### config.mk
export PLATFORM = ihp-sg13g2
export DESIGN_NAME = wb_cmd_master
export DESIGN_NICKNAME = d
export VERILOG_FILES = /design/src/rtl/tb_wb_pkg.sv /design/src/rtl/wb_cmd_fifo.sv /design/src/rtl/wb_cmd_master.sv
export SDC_FILE = /design/constraint.sdc
export NUM_CORES = 1
export LEC_CHECK = 0
export BUFFER_PORTS_ARGS = -buffer_cell sg13g2_buf_2
export CAP_MARGIN = 20
export CORE_ASPECT_RATIO = 0.75
export CORE_MARGIN = 20
export CORE_UTILIZATION = 52
export CTS_CLUSTER_SIZE = 5
export DETAILED_ROUTE_END_ITERATION = 10
export MAX_ROUTING_LAYER = Metal4
export PLACE_DENSITY = 0.8
export SYNTH_ARGS = -nofsm -noshare
export SYNTH_HDL_FRONTEND = slang
export SYNTH_HIERARCHICAL = 1
export SYNTH_SLANG_ARGS = --single-unit
### constraint.sdc
create_clock -name clksys -period 1.5 [get_ports clksys]
set_input_delay 0.225 -clock clksys [delete_from_list [all_inputs] [get_ports clksys]]
set_output_delay 0.225 -clock clksys [all_outputs]
set_load 0.02 [all_outputs]
### src/rtl/tb_wb_pkg.sv
// Shared Wishbone command-master types: bus widths, response status codes and the queued command record.
package tb_wb_pkg;

    localparam int WB_ADR_W = 30;
    localparam int WB_DAT_W = 32;
    localparam int WB_SEL_W = 4;

    typedef enum logic [1:0] {
        WB_OK      = 2'd0,
        WB_ERR     = 2'd1,
        WB_TIMEOUT = 2'd2
    } wb_status_e;

    typedef struct packed {
        logic                we;
        logic [WB_ADR_W-1:0] adr;
        logic [WB_DAT_W-1:0] dat;
        logic [WB_SEL_W-1:0] sel;
    } wb_cmd_t;

endpackage

### src/rtl/wb_cmd_fifo.sv
// Synchronous command FIFO of wb_cmd_t; head entry is visible combinationally while not empty.
module wb_cmd_fifo
    import tb_wb_pkg::*;
#(
    parameter int DEPTH = 4
) (
    input  logic    clksys,
    input  logic    reset_n,
    input  logic    push,
    input  wb_cmd_t push_data,
    input  logic    pop,
    output wb_cmd_t head,
    output logic    full,
    output logic    empty
);

    localparam int PTR_W = $clog2(DEPTH);
    localparam logic [PTR_W:0] FULL_CNT = DEPTH[PTR_W:0];

    wb_cmd_t          mem [DEPTH];
    logic [PTR_W-1:0] wr_ptr;
    logic [PTR_W-1:0] rd_ptr;
    logic [PTR_W:0]   count;

    always_ff @(posedge clksys or negedge reset_n) begin
        if (!reset_n) begin
            wr_ptr <= '0;
            rd_ptr <= '0;
            count  <= '0;
        end else begin
            if (push) wr_ptr <= wr_ptr + 1'b1;
            if (pop)  rd_ptr <= rd_ptr + 1'b1;
            case ({push, pop})
                2'b10:   count <= count + 1'b1;
                2'b01:   count <= count - 1'b1;
                default: ;
            endcase
        end
    end

    // Storage needs no reset: nothing is read before it has been written.
    always_ff @(posedge clksys) begin
        if (push) mem[wr_ptr] <= push_data;
    end

    assign head  = mem[rd_ptr];
    assign full  = (count == FULL_CNT);
    assign empty = (count == '0);

endmodule

### src/rtl/wb_cmd_master.sv
// Wishbone classic single-cycle master fed by a command FIFO, returning one response per command.
// Optional bus timeout is built when WB_TIMEOUT_EN is defined.
module wb_cmd_master
    import tb_wb_pkg::*;
#(
    parameter int CMD_DEPTH      = 4,
    parameter int TIMEOUT_CYCLES = 1024
) (
    input  logic                clksys,
    input  logic                reset_n,
    input  logic                cmd_valid,
    output logic                cmd_ready,
    input  logic                cmd_we,
    input  logic [WB_ADR_W-1:0] cmd_adr,
    input  logic [WB_DAT_W-1:0] cmd_dat,
    input  logic [WB_SEL_W-1:0] cmd_sel,
    output logic                rsp_valid,
    input  logic                rsp_ready,
    output logic [WB_DAT_W-1:0] rsp_dat,
    output logic [1:0]          rsp_status,
    output logic                busy,
    output logic [WB_ADR_W-1:0] wishbone_adr,
    output logic [WB_DAT_W-1:0] wishbone_datwr,
    output logic [WB_SEL_W-1:0] wishbone_sel,
    output logic                wishbone_we,
    output logic                wishbone_cyc,
    output logic                wishbone_stb,
    output logic [2:0]          wishbone_cti,
    output logic [1:0]          wishbone_bte,
    input  logic [WB_DAT_W-1:0] wishbone_datrd,
    input  logic                wishbone_ack,
    input  logic                wishbone_err
);

    if (CMD_DEPTH < 2 || (CMD_DEPTH & (CMD_DEPTH - 1)) != 0) begin : g_bad_depth
        $error("CMD_DEPTH must be a power of two and at least 2");
    end
    if (TIMEOUT_CYCLES < 2) begin : g_bad_timeout
        $error("TIMEOUT_CYCLES must be at least 2");
    end

    typedef enum logic [1:0] {
        ST_IDLE = 2'd0,
        ST_BUS  = 2'd1,
        ST_RESP = 2'd2
    } state_e;

    state_e  state;
    wb_cmd_t cmd_in;
    wb_cmd_t head;
    logic    fifo_full;
    logic    fifo_empty;
    logic    push;
    logic    pop;

    assign cmd_in = '{we: cmd_we, adr: cmd_adr, dat: cmd_dat, sel: cmd_sel};

    // A full FIFO still takes a command in the cycle its head is being popped.
    assign pop       = (state == ST_IDLE) && !fifo_empty;
    assign cmd_ready = !fifo_full || pop;
    assign push      = cmd_valid && cmd_ready;
    assign busy      = !fifo_empty || (state != ST_IDLE);

    assign wishbone_cti = 3'b000;
    assign wishbone_bte = 2'b00;

    wb_cmd_fifo #(.DEPTH(CMD_DEPTH)) u_fifo (
        .clksys    (clksys),
        .reset_n   (reset_n),
        .push      (push),
        .push_data (cmd_in),
        .pop       (pop),
        .head      (head),
        .full      (fifo_full),
        .empty     (fifo_empty)
    );

`ifdef WB_TIMEOUT_EN
    localparam int TO_W = $clog2(TIMEOUT_CYCLES);
    localparam logic [TO_W-1:0] TO_LAST = TO_W'(TIMEOUT_CYCLES - 1);
    logic [TO_W-1:0] to_cnt;
`endif

    always_ff @(posedge clksys or negedge reset_n) begin
        if (!reset_n) begin
            state          <= ST_IDLE;
            wishbone_cyc   <= 1'b0;
            wishbone_stb   <= 1'b0;
            wishbone_adr   <= '0;
            wishbone_datwr <= '0;
            wishbone_sel   <= '0;
            wishbone_we    <= 1'b0;
            rsp_valid      <= 1'b0;
            rsp_dat        <= '0;
            rsp_status     <= WB_OK;
`ifdef WB_TIMEOUT_EN
            to_cnt         <= '0;
`endif
        end else begin
            case (state)
                ST_IDLE: begin
                    if (!fifo_empty) begin
                        wishbone_adr   <= head.adr;
                        wishbone_datwr <= head.dat;
                        wishbone_sel   <= head.sel;
                        wishbone_we    <= head.we;
                        wishbone_cyc   <= 1'b1;
                        wishbone_stb   <= 1'b1;
`ifdef WB_TIMEOUT_EN
                        to_cnt         <= '0;
`endif
                        state          <= ST_BUS;
                    end
                end
                ST_BUS: begin
                    // err takes priority over a simultaneous ack
                    if (wishbone_err) begin
                        wishbone_cyc <= 1'b0;
                        wishbone_stb <= 1'b0;
                        rsp_dat      <= '0;
                        rsp_status   <= WB_ERR;
                        rsp_valid    <= 1'b1;
                        state        <= ST_RESP;
                    end else if (wishbone_ack) begin
                        wishbone_cyc <= 1'b0;
                        wishbone_stb <= 1'b0;
                        rsp_dat      <= wishbone_we ? '0 : wishbone_datrd;
                        rsp_status   <= WB_OK;
                        rsp_valid    <= 1'b1;
                        state        <= ST_RESP;
                    end
`ifdef WB_TIMEOUT_EN
                    else if (to_cnt == TO_LAST) begin
                        wishbone_cyc <= 1'b0;
                        wishbone_stb <= 1'b0;
                        rsp_dat      <= '0;
                        rsp_status   <= WB_TIMEOUT;
                        rsp_valid    <= 1'b1;
                        state        <= ST_RESP;
                    end else begin
                        to_cnt <= to_cnt + 1'b1;
                    end
`endif
                end
                ST_RESP: begin
                    if (rsp_ready) begin
                        rsp_valid <= 1'b0;
                        state     <= ST_IDLE;
                    end
                end
                default: state <= ST_IDLE;
            endcase
        end
    end

endmodule

### ihp-sg13g2_excerpts/config.mk
# Some lines of ihp-sg13g2/config.mk
# A value set with ?= is a default, which the design's own settings replace.
export DONT_USE_CELLS += \
sg13g2_lgcp_1 \
sg13g2_sighold \
sg13g2_slgcp_1 \
sg13g2_dfrbp_2
export IO_PLACER_V ?= Metal2
export IO_PLACER_H ?= Metal3
export CORE_MARGIN ?= 17.5
export PLACE_DENSITY ?= 0.65
export MIN_ROUTING_LAYER    ?= Metal2
export MAX_ROUTING_LAYER    ?= Metal5
### ihp-sg13g2_excerpts/tech.lef
# Some lines of ihp-sg13g2/lef/sg13g2_tech.lef
LAYER Metal2
  TYPE ROUTING ;
  DIRECTION VERTICAL ;
  PITCH 0.48 ;
  WIDTH 0.20 ;
END Metal2
LAYER Metal3
  TYPE ROUTING ;
  DIRECTION HORIZONTAL ;
  PITCH 0.42 ;
  WIDTH 0.20 ;
END Metal3
LAYER Metal4
  TYPE ROUTING ;
  DIRECTION VERTICAL ;
  PITCH 0.48 ;
  WIDTH 0.20 ;
END Metal4
LAYER Metal5
  TYPE ROUTING ;
  DIRECTION HORIZONTAL ;
  PITCH 0.42 ;
  WIDTH 0.20 ;
END Metal5
# Some lines of ihp-sg13g2/lef/sg13g2_stdcell.lef
SITE CoreSite
  CLASS CORE ;
  SIZE 0.48 BY 3.78 ;
END CoreSite
### ihp-sg13g2_excerpts/setRC.tcl
# Some lines of ihp-sg13g2/setRC.tcl
# Resistance in kohm and capacitance in pF, per um of wire. Final timing uses extracted values instead.
set_layer_rc -layer Metal2 -resistance 2.53519E-03 -capacitance 1.69121E-04
set_layer_rc -layer Metal3 -resistance 1.54329E-03 -capacitance 1.82832E-04
set_layer_rc -layer Metal4 -resistance 6.31424E-04 -capacitance 1.66454E-04
set_layer_rc -layer Metal5 -resistance 6.84051E-04 -capacitance 8.57431E-05
set_wire_rc -signal -resistance 2.07259E-03 -capacitance 1.73072E-04
set_wire_rc -clock -resistance 2.48603E-03 -capacitance 1.44812E-04
### ihp-sg13g2_excerpts/cells.lib
/* Parts of the Liberty data used for synthesis and timing (excerpt, values as in the source). It
   holds, for a selection of cell families, the type with the most instances after synthesis of run
   1. Some cells of the worst setup path after layout of run 1 are included. Delay tables are given
   for some arcs of that path, cut to the rows and columns near its slews and loads. Of an arc's
   conditions, only those that set its delay on the path are kept. The other tables are samples, cut
   to their first index points. Everything else is left out. */
/* ihp-sg13g2/lib/sg13g2_stdcell_typ_1p20V_25C.lib */
library (sg13g2_stdcell_typ_1p20V_25C) {
  delay_model : table_lookup;
  capacitive_load_unit (1,pf);
  leakage_power_unit : "1pW";
  time_unit : "1ns";
  voltage_unit : "1V";
  nom_temperature : 25;
  nom_voltage : 1.2;
  operating_conditions (sg13g2_stdcell_typ_1p20V_25C) {
    process : 1;
    temperature : 25;
    voltage : 1.2;
  }
  lu_table_template (TIMING_DELAY_7x7ds1) {
    variable_1 : input_net_transition;
    variable_2 : total_output_net_capacitance;
  }
  power_lut_template (passive_POWER_7x1ds1) {
    variable_1 : input_transition_time;
  }
  cell (sg13g2_and2_2) {
    area : 10.8864;
    pin (X) {
      direction : "output";
      function : "(A*B)";
      max_capacitance : 0.6;
      timing () {
        related_pin : "B";
        timing_sense : positive_unate;
        timing_type : combinational;
        cell_rise (TIMING_DELAY_7x7ds1) {
          index_1 ("0.0186, 0.0966");
          index_2 ("0.001, 0.0468");
          values ( \
            "0.0863817, 0.164218", \
            "0.119986, 0.198528" \
          );
        }
      }
    }
    pin (A) {
      direction : "input";
      capacitance : 0.00253864;
      rise_capacitance : 0.00254264;
      fall_capacitance : 0.00253463;
    }
    pin (B) {
      direction : "input";
      capacitance : 0.00255322;
      rise_capacitance : 0.00261141;
      fall_capacitance : 0.00249503;
    }
  }
  cell (sg13g2_buf_4) {
    area : 14.5152;
    pin (X) {
      direction : "output";
      function : "A";
      max_capacitance : 1.2;
      timing () {
        related_pin : "A";
        timing_sense : positive_unate;
        timing_type : combinational;
        cell_rise (TIMING_DELAY_7x7ds1) {
          index_1 ("0.0186, 0.0966, 0.174, 0.3294");
          index_2 ("0.001, 0.0936");
          values ( \
            "0.0708627, 0.146472", \
            "0.112562, 0.189354", \
            "0.142069, 0.221334", \
            "0.186016, 0.270647" \
          );
        }
      }
    }
    pin (A) {
      direction : "input";
      capacitance : 0.00370215;
      rise_capacitance : 0.0038592;
      fall_capacitance : 0.00354511;
    }
  }
  cell (sg13g2_dfrbpq_1) {
    area : 48.9888;
    cell_leakage_power : 510.516;
    pin (Q) {
      direction : "output";
      function : "IQ";
      max_capacitance : 0.3;
      timing () {
        related_pin : "CLK";
        timing_sense : non_unate;
        timing_type : rising_edge;
        cell_rise (TIMING_DELAY_7x7ds1) {
          index_1 ("0.0186, 0.0966, 0.174");
          index_2 ("0.001, 0.0234, 0.039");
          values ( \
            "0.156312, 0.221556, 0.264872", \
            "0.193883, 0.259702, 0.303134", \
            "0.219552, 0.28525, 0.328671" \
          );
        }
      }
    }
    pin (CLK) {
      direction : "input";
      capacitance : 0.00276968;
      rise_capacitance : 0.00296935;
      fall_capacitance : 0.00253673;
      internal_power () {
        rise_power (passive_POWER_7x1ds1) {
          index_1 ("0.0186, 0.0966");
          values ( \
            "0.0110468, 0.0106605" \
          );
        }
      }
    }
    pin (D) {
      direction : "input";
      capacitance : 0.00141962;
      rise_capacitance : 0.00140953;
      fall_capacitance : 0.00142972;
    }
    pin (RESET_B) {
      direction : "input";
      capacitance : 0.00508666;
      rise_capacitance : 0.00509659;
      fall_capacitance : 0.00507838;
    }
    ff (IQ,IQN) {
      clear : "RESET_B'";
      clocked_on : "CLK";
      next_state : "D";
    }
  }
  cell (sg13g2_inv_4) {
    area : 10.8864;
    pin (Y) {
      direction : "output";
      function : "!(A)";
      max_capacitance : 1.2;
      timing () {
        related_pin : "A";
        timing_sense : negative_unate;
        timing_type : combinational;
        cell_fall (TIMING_DELAY_7x7ds1) {
          index_1 ("0.0186, 0.0966, 0.174");
          index_2 ("0.001, 0.0936");
          values ( \
            "0.0162646, 0.0721143", \
            "0.0319803, 0.117677", \
            "0.0399339, 0.151627" \
          );
        }
      }
    }
    pin (A) {
      direction : "input";
      capacitance : 0.0112211;
      rise_capacitance : 0.0114223;
      fall_capacitance : 0.0110198;
    }
  }
  cell (sg13g2_mux2_1) {
    area : 18.144;
    cell_leakage_power : 246.339;
    pin (X) {
      direction : "output";
      function : "(!S*A0)+(S*A1)";
      max_capacitance : 0.3;
      timing () {
        related_pin : "S";
        timing_sense : negative_unate;
        timing_type : combinational;
        when : "(A0 * !A1)";
        cell_fall (TIMING_DELAY_7x7ds1) {
          index_1 ("0.0186, 0.0966");
          index_2 ("0.001, 0.0234");
          values ( \
            "0.138607, 0.204684", \
            "0.171992, 0.237997" \
          );
        }
      }
    }
    pin (A0) {
      direction : "input";
      capacitance : 0.00278055;
      rise_capacitance : 0.00282301;
      fall_capacitance : 0.00273808;
    }
    pin (A1) {
      direction : "input";
      capacitance : 0.00288461;
      rise_capacitance : 0.0029269;
      fall_capacitance : 0.00284232;
    }
    pin (S) {
      direction : "input";
      capacitance : 0.00505031;
      rise_capacitance : 0.00509659;
      fall_capacitance : 0.00500403;
    }
  }
  cell (sg13g2_nand2b_1) {
    area : 9.072;
    pin (Y) {
      direction : "output";
      function : "!(!A_N*B)";
      max_capacitance : 0.3;
      timing () {
        related_pin : "A_N";
        timing_sense : positive_unate;
        timing_type : combinational;
        cell_rise (TIMING_DELAY_7x7ds1) {
          index_1 ("0.0186, 0.0966, 0.174");
          index_2 ("0.001, 0.0234, 0.039");
          values ( \
            "0.0520899, 0.117563, 0.161084", \
            "0.0854411, 0.151485, 0.195193", \
            "0.106475, 0.173123, 0.216762" \
          );
        }
      }
    }
    pin (A_N) {
      direction : "input";
      capacitance : 0.00224218;
      rise_capacitance : 0.0022721;
      fall_capacitance : 0.00221226;
    }
    pin (B) {
      direction : "input";
      capacitance : 0.00302537;
      rise_capacitance : 0.00314371;
      fall_capacitance : 0.00290704;
    }
  }
  cell (sg13g2_nor3_2) {
    area : 16.3296;
    pin (Y) {
      direction : "output";
      function : "!(A+B+C)";
      max_capacitance : 0.6;
      timing () {
        related_pin : "C";
        timing_sense : negative_unate;
        timing_type : combinational;
        cell_rise (TIMING_DELAY_7x7ds1) {
          index_1 ("0.0186, 0.0966, 0.174");
          index_2 ("0.001, 0.0468");
          values ( \
            "0.0462979, 0.253526", \
            "0.0695274, 0.282839", \
            "0.0837911, 0.313448" \
          );
        }
      }
    }
    pin (A) {
      direction : "input";
      capacitance : 0.00575969;
      rise_capacitance : 0.00569391;
      fall_capacitance : 0.00582547;
    }
    pin (B) {
      direction : "input";
      capacitance : 0.0057518;
      rise_capacitance : 0.00575015;
      fall_capacitance : 0.00575344;
    }
    pin (C) {
      direction : "input";
      capacitance : 0.00557185;
      rise_capacitance : 0.00574315;
      fall_capacitance : 0.00540054;
    }
  }
  cell (sg13g2_o21ai_1) {
    area : 9.072;
    cell_leakage_power : 126.64;
    pin (Y) {
      direction : "output";
      function : "!((A1+A2)*B1)";
      max_capacitance : 0.3;
    }
    pin (A1) {
      direction : "input";
      capacitance : 0.00337155;
      rise_capacitance : 0.00346418;
      fall_capacitance : 0.00327892;
    }
    pin (A2) {
      direction : "input";
      capacitance : 0.0033406;
      rise_capacitance : 0.00352754;
      fall_capacitance : 0.00315366;
    }
    pin (B1) {
      direction : "input";
      capacitance : 0.00320963;
      rise_capacitance : 0.00329962;
      fall_capacitance : 0.00311964;
    }
  }
}
Word level (Yosys, flattened, before mapping)

Memories as Yosys holds them, arrays and structs flattened. A register that Yosys moved wholly into a read port is not among the register bits.
Index checks and enable logic that the tools add are counted.

Memories kept: 1
Flip-flop bits (word level): 45
Output and inout bits: 111
Bits in writable memories: 268

Eq/ne operators: 8
Bitwise gates (word level): 1
Add/sub/neg operators: 4
Reduce and logical (&&, ||, !) cells: 19
Mux-type cells: 21

Memory list:

| memory     | words | width | read ports | clocked after Yosys merged registers in | write ports | line              | RTL |
|---|---|---|---|---|---|---|---|
| u_fifo.mem | 4     | 67    | 1          | 1                                       | 1           | wb_cmd_fifo.sv:20 | `wb_cmd_t mem [DEPTH];` |

Operators with widths:

| cell                                                                  | number |
|---|---|
| 32-bit 2-to-1 mux                                                     | 3 |
| 2-bit 2-to-1 mux                                                      | 6 |
| 2-bit nonzero test                                                    | 5 |
| 3-bit AND reduction                                                   | 3 |
| 1-bit 2-to-1 mux                                                      | 8 |
| 2-bit case mux with 3 select lines                                    | 1 |
| 3-bit case mux with 2 select lines                                    | 1 |
| 2-bit by 1-bit adder with 2-bit output, second input constant         | 2 |
| 2-bit by 1-bit equality test with 1-bit output, second input constant | 2 |
| 2-bit equality test, second input constant                            | 2 |
| 2-bit inequality test, second input constant                          | 2 |
| 1-bit case mux with 2 select lines                                    | 2 |
| 2-bit AND reduction                                                   | 2 |
| 3-bit by 1-bit adder with 3-bit output, second input constant         | 1 |
| 3-bit equality test, second input constant                            | 1 |
| 1-bit logical NOT                                                     | 3 |
| 3-bit logical NOT                                                     | 1 |
| 3-bit inequality test, second input constant                          | 1 |
| 3-bit by 1-bit subtractor with 3-bit output, second input constant    | 1 |
| 1-bit logical AND                                                     | 2 |
| 2-bit logical NOT                                                     | 1 |
| 1-bit logical OR                                                      | 2 |
| 1-bit NOT                                                             | 1 |

Longest topological paths before layout

Gate-level depths: netlist of run 1.

Depth after elaboration: 7
Depth in mapped cells: 13
Depth with buffers taken out: 7

Cells and area by module

The synthesis of run 1 kept the hierarchy.

By module, submodules not included:

| module        | cells each | area an instance (sq um) | times used | sequential area each (sq um) |
|---|---|---|---|---|
| wb_cmd_fifo   | 683        | 22242.7                  | 1          | 13471.9 |
| wb_cmd_master | 320        | 7800.1                   | 1          | 5094.8 |

Least setup slack after synthesis of run 1

No wires, ideal clock.

Kind: register to register
Start point: register u_fifo.count[0]
End point: memory u_fifo/mem[3][36] in the netlist's numbering
Data required time: 1.378 ns
Slack: -0.112 ns
Stages on the path, launching flop included: 13
Path buffers: 6
Library setup time: 0.122 ns
Period minus slack after synthesis: 1.612 ns
Data arrival time: 1.490 ns
Path through: dfrbpq_1 > nor3_1 > nor3_2 > buf_4 > buf_8 > nand2b_1 > and2_1 > buf_8 > nand3_1 > buf_4 > buf_8 > buf_8 > mux2_1

Longest elaborated chain between the ends: 7
Elaborated cells on any way between the ends: 9

RTL lines:

| element                                | line                | RTL |
|---|---|---|
| start, declared                        | wb_cmd_fifo.sv:23   | `logic [PTR_W:0] count;` |
| start signal, assigned                 | wb_cmd_fifo.sv:34   | `2'b10: count <= count + 1'b1;` |
| start signal, assigned                 | wb_cmd_fifo.sv:35   | `2'b01: count <= count - 1'b1;` |
| 3-bit logical NOT                      | wb_cmd_fifo.sv:48   | `assign empty = (count == '0);` |
| net fifo_empty                         | wb_cmd_master.sv:52 | `logic fifo_empty;` |
| 1-bit logical NOT                      | -                   |  |
| 1-bit logical AND                      | wb_cmd_master.sv:59 | `assign pop = (state == ST_IDLE) && !fifo_empty;` |
| 1-bit logical OR                       | wb_cmd_master.sv:60 | `assign cmd_ready = !fifo_full \|\| pop;` |
| net cmd_ready                          | wb_cmd_master.sv:12 | `output logic cmd_ready,` |
| 1-bit logical AND                      | wb_cmd_master.sv:61 | `assign push = cmd_valid && cmd_ready;` |
| net push                               | wb_cmd_master.sv:53 | `logic push;` |
| 1-bit 2-to-1 mux                       | wb_cmd_fifo.sv:43   | `if (push) mem[wr_ptr] <= push_data;` |
| 1-bit 2-to-1 mux (not written as such) | wb_cmd_fifo.sv:43   |  |
| end, declared                          | wb_cmd_fifo.sv:20   |  |

The timed path passes the listed nets, and every way through them passes these cells.

Worst setup path in the final report of run 1

Start point: register u_fifo.count[2]
End point: memory u_fifo/mem[0][54] in the netlist's numbering

Longest elaborated chain between the ends: 7
Elaborated cells on any way between the ends: 9

RTL lines:

| element                                | line |
|---|---|
| 3-bit logical NOT                      | wb_cmd_fifo.sv:48 |
| net fifo_empty                         | wb_cmd_master.sv:52 |
| 1-bit logical NOT                      | - |
| 1-bit logical AND                      | wb_cmd_master.sv:59 |
| 1-bit logical OR                       | wb_cmd_master.sv:60 |
| 1-bit logical AND                      | wb_cmd_master.sv:61 |
| net push                               | wb_cmd_master.sv:53 |
| 1-bit 2-to-1 mux                       | wb_cmd_fifo.sv:43 |
| 1-bit 2-to-1 mux (not written as such) | wb_cmd_fifo.sv:43 |

The timed path passes the listed nets, and every way through them passes these cells.

Cells and area after synthesis of run 1, for the excerpt's cell types

Instances and area:

| library cell     | number | area of all instances (sq um) |
|---|---|---|
| dfrbpq_1         | 379    | 18566.8 |
| mux2_1           | 336    | 6096.4 |
| o21ai_1          | 68     | 616.9 |
| buf_4            | 16     | 232.2 |
| nand2b_1         | 3      | 27.2 |
| nor3_2           | 2      | 32.7 |
| other types (24) | 199    | 4470.6 |
| all cells        | 1003   | 30042.8 |

Worst setup path after layout of run 1, arc by arc

Extracted parasitics: loads include the wires, and delays are computed at the effective capacitance, not at the whole load.

Kind: register to register
Clock arrival at the launching flip-flop: 0.3945 ns

Arc by arc:

| library cell | arc      | transitions  | wire delay to the input (ns) | slew at the input (ns) | load capacitance (pF) | arc delay (ns) | output arrival (ns) |
|---|---|---|---|---|---|---|---|
| dfrbpq_1     | CLK to Q | rise to rise | 0.0000                       | 0.0207                 | 0.0201                | 0.2128         | 0.6073 |
| nor3_2       | C to Y   | rise to fall | 0.0003                       | 0.0890                 | 0.0119                | 0.0592         | 0.6667 |
| nor3_2       | B to Y   | fall to rise | 0.0001                       | 0.0390                 | 0.0073                | 0.0996         | 0.7665 |
| nand2b_1     | A_N to Y | rise to rise | 0.0000                       | 0.0879                 | 0.0093                | 0.1061         | 0.8726 |
| and2_2       | B to X   | rise to rise | 0.0001                       | 0.0505                 | 0.0343                | 0.1566         | 1.0293 |
| inv_4        | A to Y   | rise to fall | 0.0006                       | 0.0850                 | 0.0070                | 0.0349         | 1.0648 |
| nor3_2       | C to Y   | fall to rise | 0.0001                       | 0.0226                 | 0.0171                | 0.1205         | 1.1853 |
| buf_4        | A to X   | rise to rise | 0.0002                       | 0.1410                 | 0.0684                | 0.1852         | 1.3707 |
| buf_4        | A to X   | rise to rise | 0.0027                       | 0.0852                 | 0.0624                | 0.1562         | 1.5296 |
| mux2_1       | S to X   | rise to fall | 0.0024                       | 0.0778                 | 0.0050                | 0.1756         | 1.7076 |

Data arrival time: 1.7077 ns
Data required time: 1.7734 ns
Slack: 0.0658 ns

==> results of run 1 <==
[sequential cells by signal, summed over array words and instances, names as in the netlist, 2 cells and up]
| name | count |
|---|---|
| wishbone_datwr | 32 |
| rsp_dat | 32 |
| u_fifo/mem | 268 |
| wishbone_adr | 30 |
| wishbone_sel | 4 |
| u_fifo/wr_ptr | 2 |
| u_fifo/rd_ptr | 2 |
| u_fifo/count | 3 |
| state | 2 |
[metal layers]
| layer | vias to the layer above | wire length [um] | track usage [%] |
|---|---|---|---|
| Metal1 | 5111 | - | - |
| Metal5 | - | 0 | - |
| Metal4 | 0 | 726 | 0.0326 |
| Metal3 | 110 | 24900 | 15.1 |
| Metal2 | 4409 | 28400 | 21.4 |
[repair_timing]
item                                    in CTS  in global routing
endpoints found under the hold margin       31                  3
cloned                                       0                  0
gates resized for setup                      2                  7
setup buffers                                0                  6
hold buffers                                31                  3
pin swaps                                    0                  1
endpoints found under the setup margin       7                153
[final cells by class]
cell class                      instances  area, sq um  share of cell area, %
Tie cell                              274         1990                   5.12
Timing Repair Buffer                  378         3940                   10.1
Inverter                                5         32.7                 0.0841
Clock buffer                          101         4410                   11.3
Multi-Input combinational cell        539         9890                   25.5
Sequential cell                       379        18600                   47.8
Clock inverter                          1         5.44                 0.0140
[Yosys cell counts (all sizes together)]
library cell / number
dfrbpq: 379
mux2: 336
buf: 78
o21ai: 68
mux4: 67
nand2: 35
nor2: 9
inv: 5
xnor2: 4
and2: 3
nand2b: 3
nor3: 3
xor2: 3
nor2b: 2
a21o: 1
a21oi: 1
a22oi: 1
nand3: 1
nand3b: 1
or2: 1
tiehi: 1
tielo: 1
[critical path: stages, from the launching register on]
cell and delay, ns:
dfrbpq_1 0.21, nor3_2 0.06, nor3_2 0.10, nand2b_1 0.11, and2_2 0.16, inv_4 0.03, nor3_2 0.12, buf_4 0.19
buf_4 0.16, mux2_1 0.18
[cells by family after synthesis]
family                    count (synthesis)
AOI/OAI and AO/OA                        71
xor gates and xnor gates                  7
buffers and inverters                    83
DFF                                     379
muxes                                   403
other                                     2
and+or+nand+nor                          58
[worst max-delay path by stage]
| stage | endpoint | slack [ns] | cells after the start |
|---|---|---|---|
| 6_report | u_fifo/mem[0][54]$_DFFE_PP_ | 0.07 | 9 |
| 5_1_grt | u_fifo/mem[0][51]$_DFFE_PP_ | -0.02 | 9 |
| 4_1_cts | u_fifo/mem[2][50]$_DFFE_PP_ | 0.003 | 8 |
| 3_5_place_dp | wishbone_adr[4]$_DFFE_PN0P_ | 0.009 | 6 |
| 3_3_place_gp | u_fifo/mem[2][31]$_DFFE_PP_ | 0.04 | 8 |
| 2_1_floorplan | u_fifo/mem[0][18]$_DFFE_PP_ | -0.01 | 13 |
[cell usage in the layout, fill, tap and decap left out, drive strengths merged]
cell type and n:
a21o 1, a21oi 1, a22oi 1, and2 3, buf 445, dfrbpq 379
dlygate4sd3 34, inv 6, mux2 336, mux4 67, nand2 35, nand2b 3
nand3 1, nand3b 1, nor2 9, nor2b 2, nor3 3, o21ai 68
or2 1, tiehi 268, tielo 6, xnor2 4, xor2 3
[where the power goes]
part	internal (mW)	switching, mW	total, mW
Sequential	20.9	1.88	22.8
Combinational	7.43	4.86	12.3
Clock	9.34	3.63	13.0
[metrics by stage]
stage / hold WS (ns) / utilization, %
floorplan: 0.273 / -
global placement: 0.278 / 59.7
detailed placement: 0.285 / 59.7
CTS: 0.00350 / 68.4
global route: 0.00172 / 68.7
finish: 0.0445 / 68.7
==> PnR_summary.wiki, run 1 <==
{| class="wikitable"
! Metric !! Value
|-
| Result of the run || finished with violations
|-
| Violations in the final reports || max-fanout violations
|-
| Synthesized cell area || 30,000 sq um
|-
| Diodes inserted || 0
|-
| Number of standard cells in the final layout excluding fillers || 1,677
|-
| Routed wirelength normalized by instance count || 32.2 um
|-
| Arrival time at the worst endpoint || 1.71 ns
|-
| Number of cells after detailed placement || 1,535
|-
| Routed via count divided by cell count || 5.74
|-
| Clock latency of the later-clocked register in the worst-skew pair || 0.40 ns
|-
| Final WL || 54,000 um
|-
| Die area || 78,800 sq um
|-
| Num Clock Sinks || 379
|-
| Placed inst area || 33,800 sq um
|-
| Max-cap violations || 0
|-
| Library cells used by synthesis || 30
|-
| Main combinational cell family by area after synthesis || multiplexers
|-
| Via count || 9,630
|-
| Max-slew violations || 0
|-
| CP endpoint kind || flop
|-
| Number of storage elements in the synthesis netlist || 379
|-
| Max-fanout violation count || 1
|-
| Leakage power summed over all cells || 1480 nW
|-
| Number of nets with antenna violations after routing || 0
|-
| Post-synth top area share || 61.8%
|-
| Data required time at the worst endpoint || 1.77 ns
|-
| DP HPWL || 39,100 um
|-
| Die Wd || 318 um
|-
| Length in cells of the worst reg-to-reg path || 9
|-
| TritonCTS clock tree || done
|-
| Fin worst setup slack || 0.0658 ns
|-
| Antenna violations before repair || 0
|-
| Initial core utilization || 53.1%
|-
| Unrepaired setup endpoints after global routing || true
|-
| Hold WC Path Type || primary input to flop
|-
| Clock skew after layout || 0.00668 ns
|-
| Shortest period the worst path allows || 1.43 ns
|-
| Hold Path Depth || 2
|-
| Tightest Pin Transition || 0.363 ns
|-
| Achievable Freq || 697 MHz
|-
| H-tree Lvls || 4
|-
| Summed area of non-filler cells in the final layout || 38,800 sq um
|-
| Reg-to-reg slack, setup || 0.07 ns
|-
| Share of synthesized area occupied by flip-flops and latches || 61.8%
|-
| First-pass GRT wire length || 82,900 um
|-
| Global placer's final weighted congestion || 0.707
|-
| Core Box Area || 56,500 sq um
|-
| Length of the first detailed-routing pass in iterations || 4
|-
| Critical path peak fanout || 8
|-
| Design Power || 48.0 mW
|-
| Number of core rows || 54
|-
| Overflow left after global routing || 0
|-
| Clock transition at the register clock pins on the worst setup and hold paths after CTS || 0.02 ns
|-
| Fin nets || 1,775
|-
| Relative slew slack || 85.5%
|-
| Vias in the first global route || 11,000
|-
| Die height || 248 um
|-
| TritonCTS Buffers || 93
|-
| Post-synthesis simple-gate area fraction || 1.59%
|-
| Worst setup timing slack at the placement stage || 0.00923 ns
|-
| Cells taking the most area after synthesis || dfrbpq_1 (62%), mux2_1 (20%), mux4_1 (8.5%)
|-
| Total global routing track utilization || 12.4%
|-
| Number of design rule violations left after detail routing || 0
|-
| Critical path launch point type || flop
|-
| Hold worst-path end || u_fifo/mem[2][28]$_DFFE_PP_
|-
| Filler instances || 2,279
|-
| Post-synthesis compound-gate area fraction || 2.16%
|-
| Count of mapped cells out of synthesis || 1,003
|-
| Pwr dens || 1240 nW/um^2
|-
| Leading area contributor after synthesis || dfrbpq_1
|-
| Share of cell area taken by muxes after synthesis || 28.8%
|-
| Violation count after the first detailed-route iteration || 291
|-
| Crit share post-route || 95.6%
|-
| I/O pins || 216
|-
| CTS root buffer || buf_8
|-
| Setup-failing EPs final || 0
|-
| Maximum clock insertion buffer count || 3
|-
| Worst VDD drop || 0.0296 V
|-
| XOR/XNOR share of the synthesized area || 0.338%
|-
| Port bufs || 209
|-
| Launching instance or port of the critical path || u_fifo/count[2]$_DFFE_PN0P_
|-
| Total of warnings raised by yosys || 4
|-
| End of the worst register-to-register path || u_fifo/mem[0][54]$_DFFE_PP_
|-
| Hold Path Origin || cmd_dat[24]
|-
| Category of the most critical setup path || flop to flop
|-
| Synth-to-Final Area Change || 29.3%
|-
| Pin count of the biggest net entering global routing || 17
|-
| Well tap count || 0
|-
| Fraction of final layout cells with drive strength greater than 1 || 23.0%
|-
| Endpoints failing hold || 0
|-
| Post-synthesis average cell area || 30.0 sq um
|-
| Post-route setup TNS || 0 ns
|-
| Worst reg2reg startpoint || u_fifo/count[2]$_DFFE_PN0P_
|}
No activity file was read; power rests on OpenSTA's default activity.
==> run 2, diff against run 1 <==
--- a/config.mk
+++ b/config.mk
@@ -16,5 +16,4 @@
 export PLACE_DENSITY = 0.8
 export SYNTH_ARGS = -nofsm -noshare
 export SYNTH_HDL_FRONTEND = slang
-export SYNTH_HIERARCHICAL = 1
 export SYNTH_SLANG_ARGS = --single-unit
==> PnR_summary.wiki, run 2 <==
{| class="wikitable"
! Metric !! Value
|-
| Max-fanout violation count || 1
|-
| Pin count of the biggest net entering global routing || 17
|-
| Library cells used by synthesis || 26
|-
| Regs by FF count || u_fifo.mem x268, rsp_dat x32, wishbone_datwr x32
|-
| Count of mapped cells out of synthesis || 1,023
|-
| Critical path launch point type || flop
|-
| Leading cell types by count after synthesis || dfrbpq_1 (379), mux2_1 (337), mux4_1 (67), o21ai_1 (39), inv_1 (38)
|-
| Max FFs per register || 268
|-
| Category of the most critical setup path || flop to flop
|-
| Number of design rule violations left after detail routing || 0
|-
| Placed inst area || 33,800 sq um
|-
| Violations in the final reports || max-fanout violations
|-
| Summed area of non-filler cells in the final layout || 38,900 sq um
|-
| Number of storage elements in the synthesis netlist || 379
|-
| Max-slew violations || 0
|-
| Post-route setup TNS || 0 ns
|-
| Filler instances || 2,221
|-
| Critical path peak fanout || 8
|-
| Routed length on Metal2 || 29,200 um
|-
| Leading area contributor after synthesis || dfrbpq_1
|-
| Wire length on Metal4 || 642 um
|-
| Relative slew slack || 86.6%
|-
| Die area || 78,800 sq um
|-
| Footprint of the flip-flops and latches || 18,600 sq um
|-
| Hold WC Path Type || primary input to flop
|-
| Fin nets || 1,805
|-
| Tightest Pin Transition || 0.336 ns
|-
| Share of synthesized area occupied by flip-flops and latches || 61.8%
|-
| Crit share post-route || 92.7%
|-
| H-tree Lvls || 4
|-
| Post-synth top flop || dfrbpq_1
|-
| DP HPWL || 40,400 um
|-
| Unrepaired setup endpoints after global routing || false
|-
| Clock latency of the later-clocked register in the worst-skew pair || 0.40 ns
|-
| Worst VDD drop || 0.0276 V
|-
| Endpoints failing hold || 0
|-
| Post-synthesis average cell area || 29.3 sq um
|-
| Post-synth top area share || 61.8%
|-
| Die Wd || 317 um
|-
| Total area of multi-input combinational cells || 9740 sq um
|-
| Num Clock Sinks || 379
|-
| Pwr dens || 1220 nW/um^2
|-
| Number of nets with antenna violations after routing || 0
|-
| Maximum clock insertion buffer count || 3
|-
| Total global routing track utilization || 12.8%
|-
| CTS root buffer || buf_8
|-
| Most common cell in the netlist || dfrbpq_1
|-
| Diodes inserted || 0
|-
| TritonCTS clock tree || done
|-
| Largest reg by FF count || u_fifo.mem
|-
| I/O pins || 216
|-
| Well tap count || 0
|-
| Achievable Freq || 719 MHz
|-
| Global placer's final weighted congestion || 0.741
|-
| Routed wirelength normalized by instance count || 32.9 um
|-
| Length of the first detailed-routing pass in iterations || 5
|-
| TritonCTS Buffers || 93
|-
| Max-cap violations || 0
|-
| Final WL || 56,100 um
|-
| Cells taking the most area after synthesis || dfrbpq_1 (62%), mux2_1 (20%), mux4_1 (8.5%)
|-
| Core Box Area || 56,500 sq um
|-
| Result of the run || finished with violations
|-
| Leading cell type in the layout, fill and taps excluded || dfrbpq_1
|-
| Port bufs || 209
|-
| Top Layer Used || Metal4
|-
| Setup-failing EPs final || 0
|-
| Total of warnings raised by yosys || 1
|-
| Routed via count divided by cell count || 5.78
|-
| Clock skew after layout || 0.00924 ns
|-
| Data required time at the worst endpoint || 1.77 ns
|-
| Synthesized cell area || 30,000 sq um
|-
| Commonest cells after routing, fill and taps aside || dfrbpq_1 (379), mux2_1 (337), tiehi (268), buf_2 (237), buf_16 (96)
|-
| Arrival time at the worst endpoint || 1.66 ns
|-
| Number of core rows || 54
|-
| Overflow left after global routing || 0
|-
| Total length of routed Metal3 wires || 26,200 um
|-
| Violation count after the first detailed-route iteration || 387
|-
| First-pass GRT wire length || 85,400 um
|-
| Die height || 248 um
|-
| Leakage power summed over all cells || 1490 nW
|-
| Clock transition at the register clock pins on the worst setup and hold paths after CTS || 0.02 ns
|-
| Antenna violations before repair || 0
|-
| Synth-to-Final Area Change || 29.6%
|-
| Vias in the first global route || 11,100
|-
| Via count || 9,840
|-
| CP endpoint kind || flop
|-
| Fraction of final layout cells with drive strength greater than 1 || 21.3%
|-
| Initial core utilization || 53.1%
|-
| Shortest period the worst path allows || 1.39 ns
|}
run 2: cell types whose count changed in the layout (fill, tap and decap cells not counted), sizes merged, moves of 4 or more:
cell / previous run / this run
nand2: 35 / 5
or2: 1 / 5
o21ai: 68 / 39
buf: 445 / 449
inv: 6 / 39
nand3: 1 / 35
a21oi: 1 / 5
dlygate4sd3: 34 / 41
run 2: worst paths after layout:
| path | startpoint | to | slack [ns] | cells after the start |
|---|---|---|---|---|
| worst max-delay path | state[1]$_DFFE_PN0P_ | u_fifo.mem[1][34]$_DFFE_PP_ | 0.11 | 6 |
| worst min-delay path | cmd_adr[29] | u_fifo.mem[2][65]$_DFFE_PP_ | 0.04 | 2 |
| worst max register to register | state[1]$_DFFE_PN0P_ | u_fifo.mem[1][34]$_DFFE_PP_ | 0.11 | 6 |
| worst min register to register | u_fifo.wr_ptr[0]$_DFFE_PN0P_ | u_fifo.wr_ptr[0]$_DFFE_PN0P_ | 0.30 | 1 |
| max in group asynchronous | reset_n | rsp_dat[1]$_DFFE_PN0P_ | 0.92 | 3 |
| min in group asynchronous | reset_n | wishbone_datwr[16]$_DFFE_PN0P_ | 0.10 | 1 |
run 2: cells by family after synthesis:
logic type      count (synthesis)  share of synthesized area, %
buf+inv                       121                          5.65
simple gates                   67                          1.98
other cells                     2                        0.0484
compound gates                 46                          1.41
flops                         379                          61.8
xor+xnor                        4                         0.193
mux                           404                          28.9
run 2: area by class of cell:
| class | count | area share [%] |
|---|---|---|
| Clock buffer | 97 | 11.2 |
| Timing Repair Buffer | 393 | 10.4 |
| Multi-Input combinational cell | 521 | 25.0 |
| Sequential cell | 379 | 47.7 |
| Inverter | 38 | 0.531 |
| Tie cell | 274 | 5.11 |
| Clock inverter | 1 | 0.0140 |
run 2: per-stage QoR:
stage	worst slack, ns	hold WS, ns	util, %	power (mW)	cells
after floorplan	0.274	0.269	-	31.2	1295
after CTS	0.0427	0.00184	68.8	47.6	1702
after detailed placement	0.0794	0.291	59.8	34.4	1563
after global placement	0.112	0.284	59.8	34.1	1563
after global routing	0.00465	0.00271	68.8	49.2	1703
final	0.110	0.0440	68.8	47.5	1703
run 2: where the power goes:
group	internal (mW)	switching, mW
clock	9.31	3.67
combinational	7.36	4.72
sequential	20.6	1.80
total	37.3	10.2
run 2: per-layer routing:
layer,global-route usage [%],vias to the layer above
Metal5,-,-
Metal4,0.0707,0
Metal3,15.6,109
Metal2,22.0,4547
Metal1,-,5184
run 2: worst max-delay path, cell delays in order, from the launching register on:
cell and delay [ns]:
dfrbpq_1 0.22, o21ai_1 0.18, o21ai_1 0.16, nor2_1 0.16, buf_4 0.18, buf_2 0.18
mux2_1 0.20
run 2: timing repair:
action	in CTS	in global routing
hold endpoints to repair	48	0
setup buffers	0	1
resized for setup	0	7
hold buffers	41	0
endpoints found under the setup margin	0	68
==> run 3, diff against run 2 <==
--- a/config.mk
+++ b/config.mk
@@ -13,7 +13,7 @@
 export CTS_CLUSTER_SIZE = 5
 export DETAILED_ROUTE_END_ITERATION = 10
 export MAX_ROUTING_LAYER = Metal4
-export PLACE_DENSITY = 0.8
+export PLACE_DENSITY = 0.82
 export SYNTH_ARGS = -nofsm -noshare
 export SYNTH_HDL_FRONTEND = slang
 export SYNTH_SLANG_ARGS = --single-unit
==> PnR_summary.wiki, run 3 (same netlist as run 2, synthesis figures left out) <==
{| class="wikitable"
! Metric !! Value
|-
| Result of the run || finished with violations
|-
| Violations in the final reports || max-fanout violations
|-
| DP HPWL || 40,100 um
|-
| Category of the most critical setup path || flop to flop
|-
| Number of core rows || 54
|-
| Hold WC Path Type || primary input to flop
|-
| Regs by FF count || u_fifo.mem x268, rsp_dat x32, wishbone_datwr x32
|-
| CP endpoint kind || flop
|-
| Max FFs per register || 268
|-
| Data required time at the worst endpoint || 1.77 ns
|-
| CTS root buffer || buf_8
|-
| Worst-case hold slack || 0.0413 ns
|-
| Final WL || 55,800 um
|-
| Die Wd || 317 um
|-
| Num Clock Sinks || 379
|-
| Worst VDD drop || 0.0157 V
|-
| TritonCTS Buffers || 93
|-
| Clock transition at the register clock pins on the worst setup and hold paths after CTS || 0.02 ns
|-
| Violation count after the first detailed-route iteration || 406
|-
| Commonest cells after routing, fill and taps aside || dfrbpq_1 (379), mux2_1 (337), tiehi (268), buf_2 (243), buf_16 (96)
|-
| Endpoints failing hold || 0
|-
| Relative slew slack || 88.5%
|-
| Metal3 demand-to-capacity share in global routing || 15.3%
|-
| Shortest period the worst path allows || 1.37 ns
|-
| Initial core utilization || 53.1%
|-
| Clock skew after layout || 0.00785 ns
|-
| Most heavily used metal layer in global routing || Metal2
|-
| Final design utilization || 68.5%
|-
| Port bufs || 209
|-
| Fin nets || 1,788
|-
| Fraction of final layout cells with drive strength greater than 1 || 22.1%
|-
| Antenna violations before repair || 1
|-
| Well tap count || 0
|-
| Vias in the first global route || 11,000
|-
| Arrival time at the worst endpoint || 1.64 ns
|-
| Die area || 78,800 sq um
|-
| Fin worst setup slack || 0.128 ns
|-
| I/O pins || 216
|-
| Setup bufs post-CTS || 0
|-
| Total global routing track utilization || 12.8%
|-
| Tightest Pin Transition || 0.289 ns
|-
| TritonCTS clock tree || done
|-
| Clock latency of the later-clocked register in the worst-skew pair || 0.40 ns
|-
| Achievable Freq || 729 MHz
|-
| Metal4 Use GR || 0.136%
|-
| Number of nets with antenna violations after routing || 0
|-
| Synth-to-Final Area Change || 29.1%
|-
| Leading cell type in the layout, fill and taps excluded || dfrbpq_1
|-
| Core Box Area || 56,500 sq um
|-
| Max-cap violations || 0
|-
| Filler instances || 2,219
|-
| First-pass GRT wire length || 84,500 um
|-
| Crit share post-route || 91.5%
|-
| Max-fanout violation count || 1
|-
| Routed via count divided by cell count || 5.78
|-
| Design Power || 47.3 mW
|-
| Die height || 248 um
|-
| Critical path peak fanout || 7
|-
| Post-route setup TNS || 0 ns
|-
| Max-slew violations || 0
|-
| Length of the first detailed-routing pass in iterations || 4
|-
| Maximum clock insertion buffer count || 3
|-
| Metal2 layer usage reported by global route || 22.1%
|-
| Reg-to-reg slack, setup || 0.13 ns
|-
| Critical path launch point type || flop
|-
| Overflow left after global routing || 0
|-
| Pwr dens || 1220 nW/um^2
|-
| Unrepaired setup endpoints after global routing || false
|-
| Via count || 9,753
|-
| Leakage power summed over all cells || 1500 nW
|-
| Routed wirelength normalized by instance count || 33.1 um
|-
| Largest reg by FF count || u_fifo.mem
|-
| Setup-failing EPs final || 0
|-
| Number of design rule violations left after detail routing || 0
|-
| Global placer's final weighted congestion || 0.739
|-
| H-tree Lvls || 4
|-
| Pin count of the biggest net entering global routing || 17
|-
| Worst setup timing slack at the placement stage || 0.141 ns
|}
## run 3: changes by cell type in the layout (fill, tap and decap cells not counted), sizes merged
cell	before	now
buf	449	442
antennanp	0	1
dlygate4sd3	41	31
## run 3: routing by layer
layer	vias up	wire [um]
Metal5	-	0
Metal4	0	736
Metal3	112	25400
Metal2	4492	29700
Metal1	5149	-
## run 3: worst max-delay path, cell delays in order, from the launching register on
cell and delay (ns):
dfrbpq_1 0.23, nor2b_1 0.23, nor2b_2 0.19, buf_1 0.18, buf_1 0.19, nand3_1 0.16, o21ai_1 0.07
## run 3: worst paths after layout
path | startpoint | to | cells past startpoint
setup / recovery | state[0]$_DFFE_PN0P_ | rsp_dat[25]$_DFFE_PN0P_ | 6
hold / removal | cmd_dat[10] | u_fifo.mem[1][14]$_DFFE_PP_ | 2
setup reg to reg | state[0]$_DFFE_PN0P_ | rsp_dat[25]$_DFFE_PN0P_ | 6
hold reg to reg | u_fifo.wr_ptr[0]$_DFFE_PN0P_ | u_fifo.wr_ptr[0]$_DFFE_PN0P_ | 1
max in group asynchronous | reset_n | wishbone_adr[7]$_DFFE_PN0P_ | 3
min in group asynchronous | reset_n | wishbone_datwr[14]$_DFFE_PN0P_ | 1
## run 3: metrics by stage
| step | instances | cell area (sq um) |
|---|---|---|
| after floorplan | 1295 | 32000 |
| after global placement | 1557 | 33800 |
| after detailed placement | 1557 | 33800 |
| after CTS | 1685 | 38700 |
| after global routing | 1687 | 38700 |
| final | 1687 | 38700 |
## run 3: power by group
part           internal [mW]  switching [mW]
Sequential              20.6            1.76
Combinational           7.27            4.76
Clock                   9.31            3.65
## run 3: layout make-up
type                            instances  area [sq um]  share of cell area, %
Sequential cell                       379         18600                   47.9
Multi-Input combinational cell        521          9750                   25.2
Clock buffer                           97          4380                   11.3
Timing Repair Buffer                  376          3850                   9.93
Tie cell                              274          1990                   5.13
Inverter                               38           207                  0.534
Clock inverter                          1          5.44                 0.0140
Antenna cell                            1          5.44                 0.0140
## run 3: repair_timing
item	in CTS	in global routing
endpoints found under the hold margin	30	1
hold buffers	30	1
gates resized for setup	0	1
setup endpoints to repair	0	1
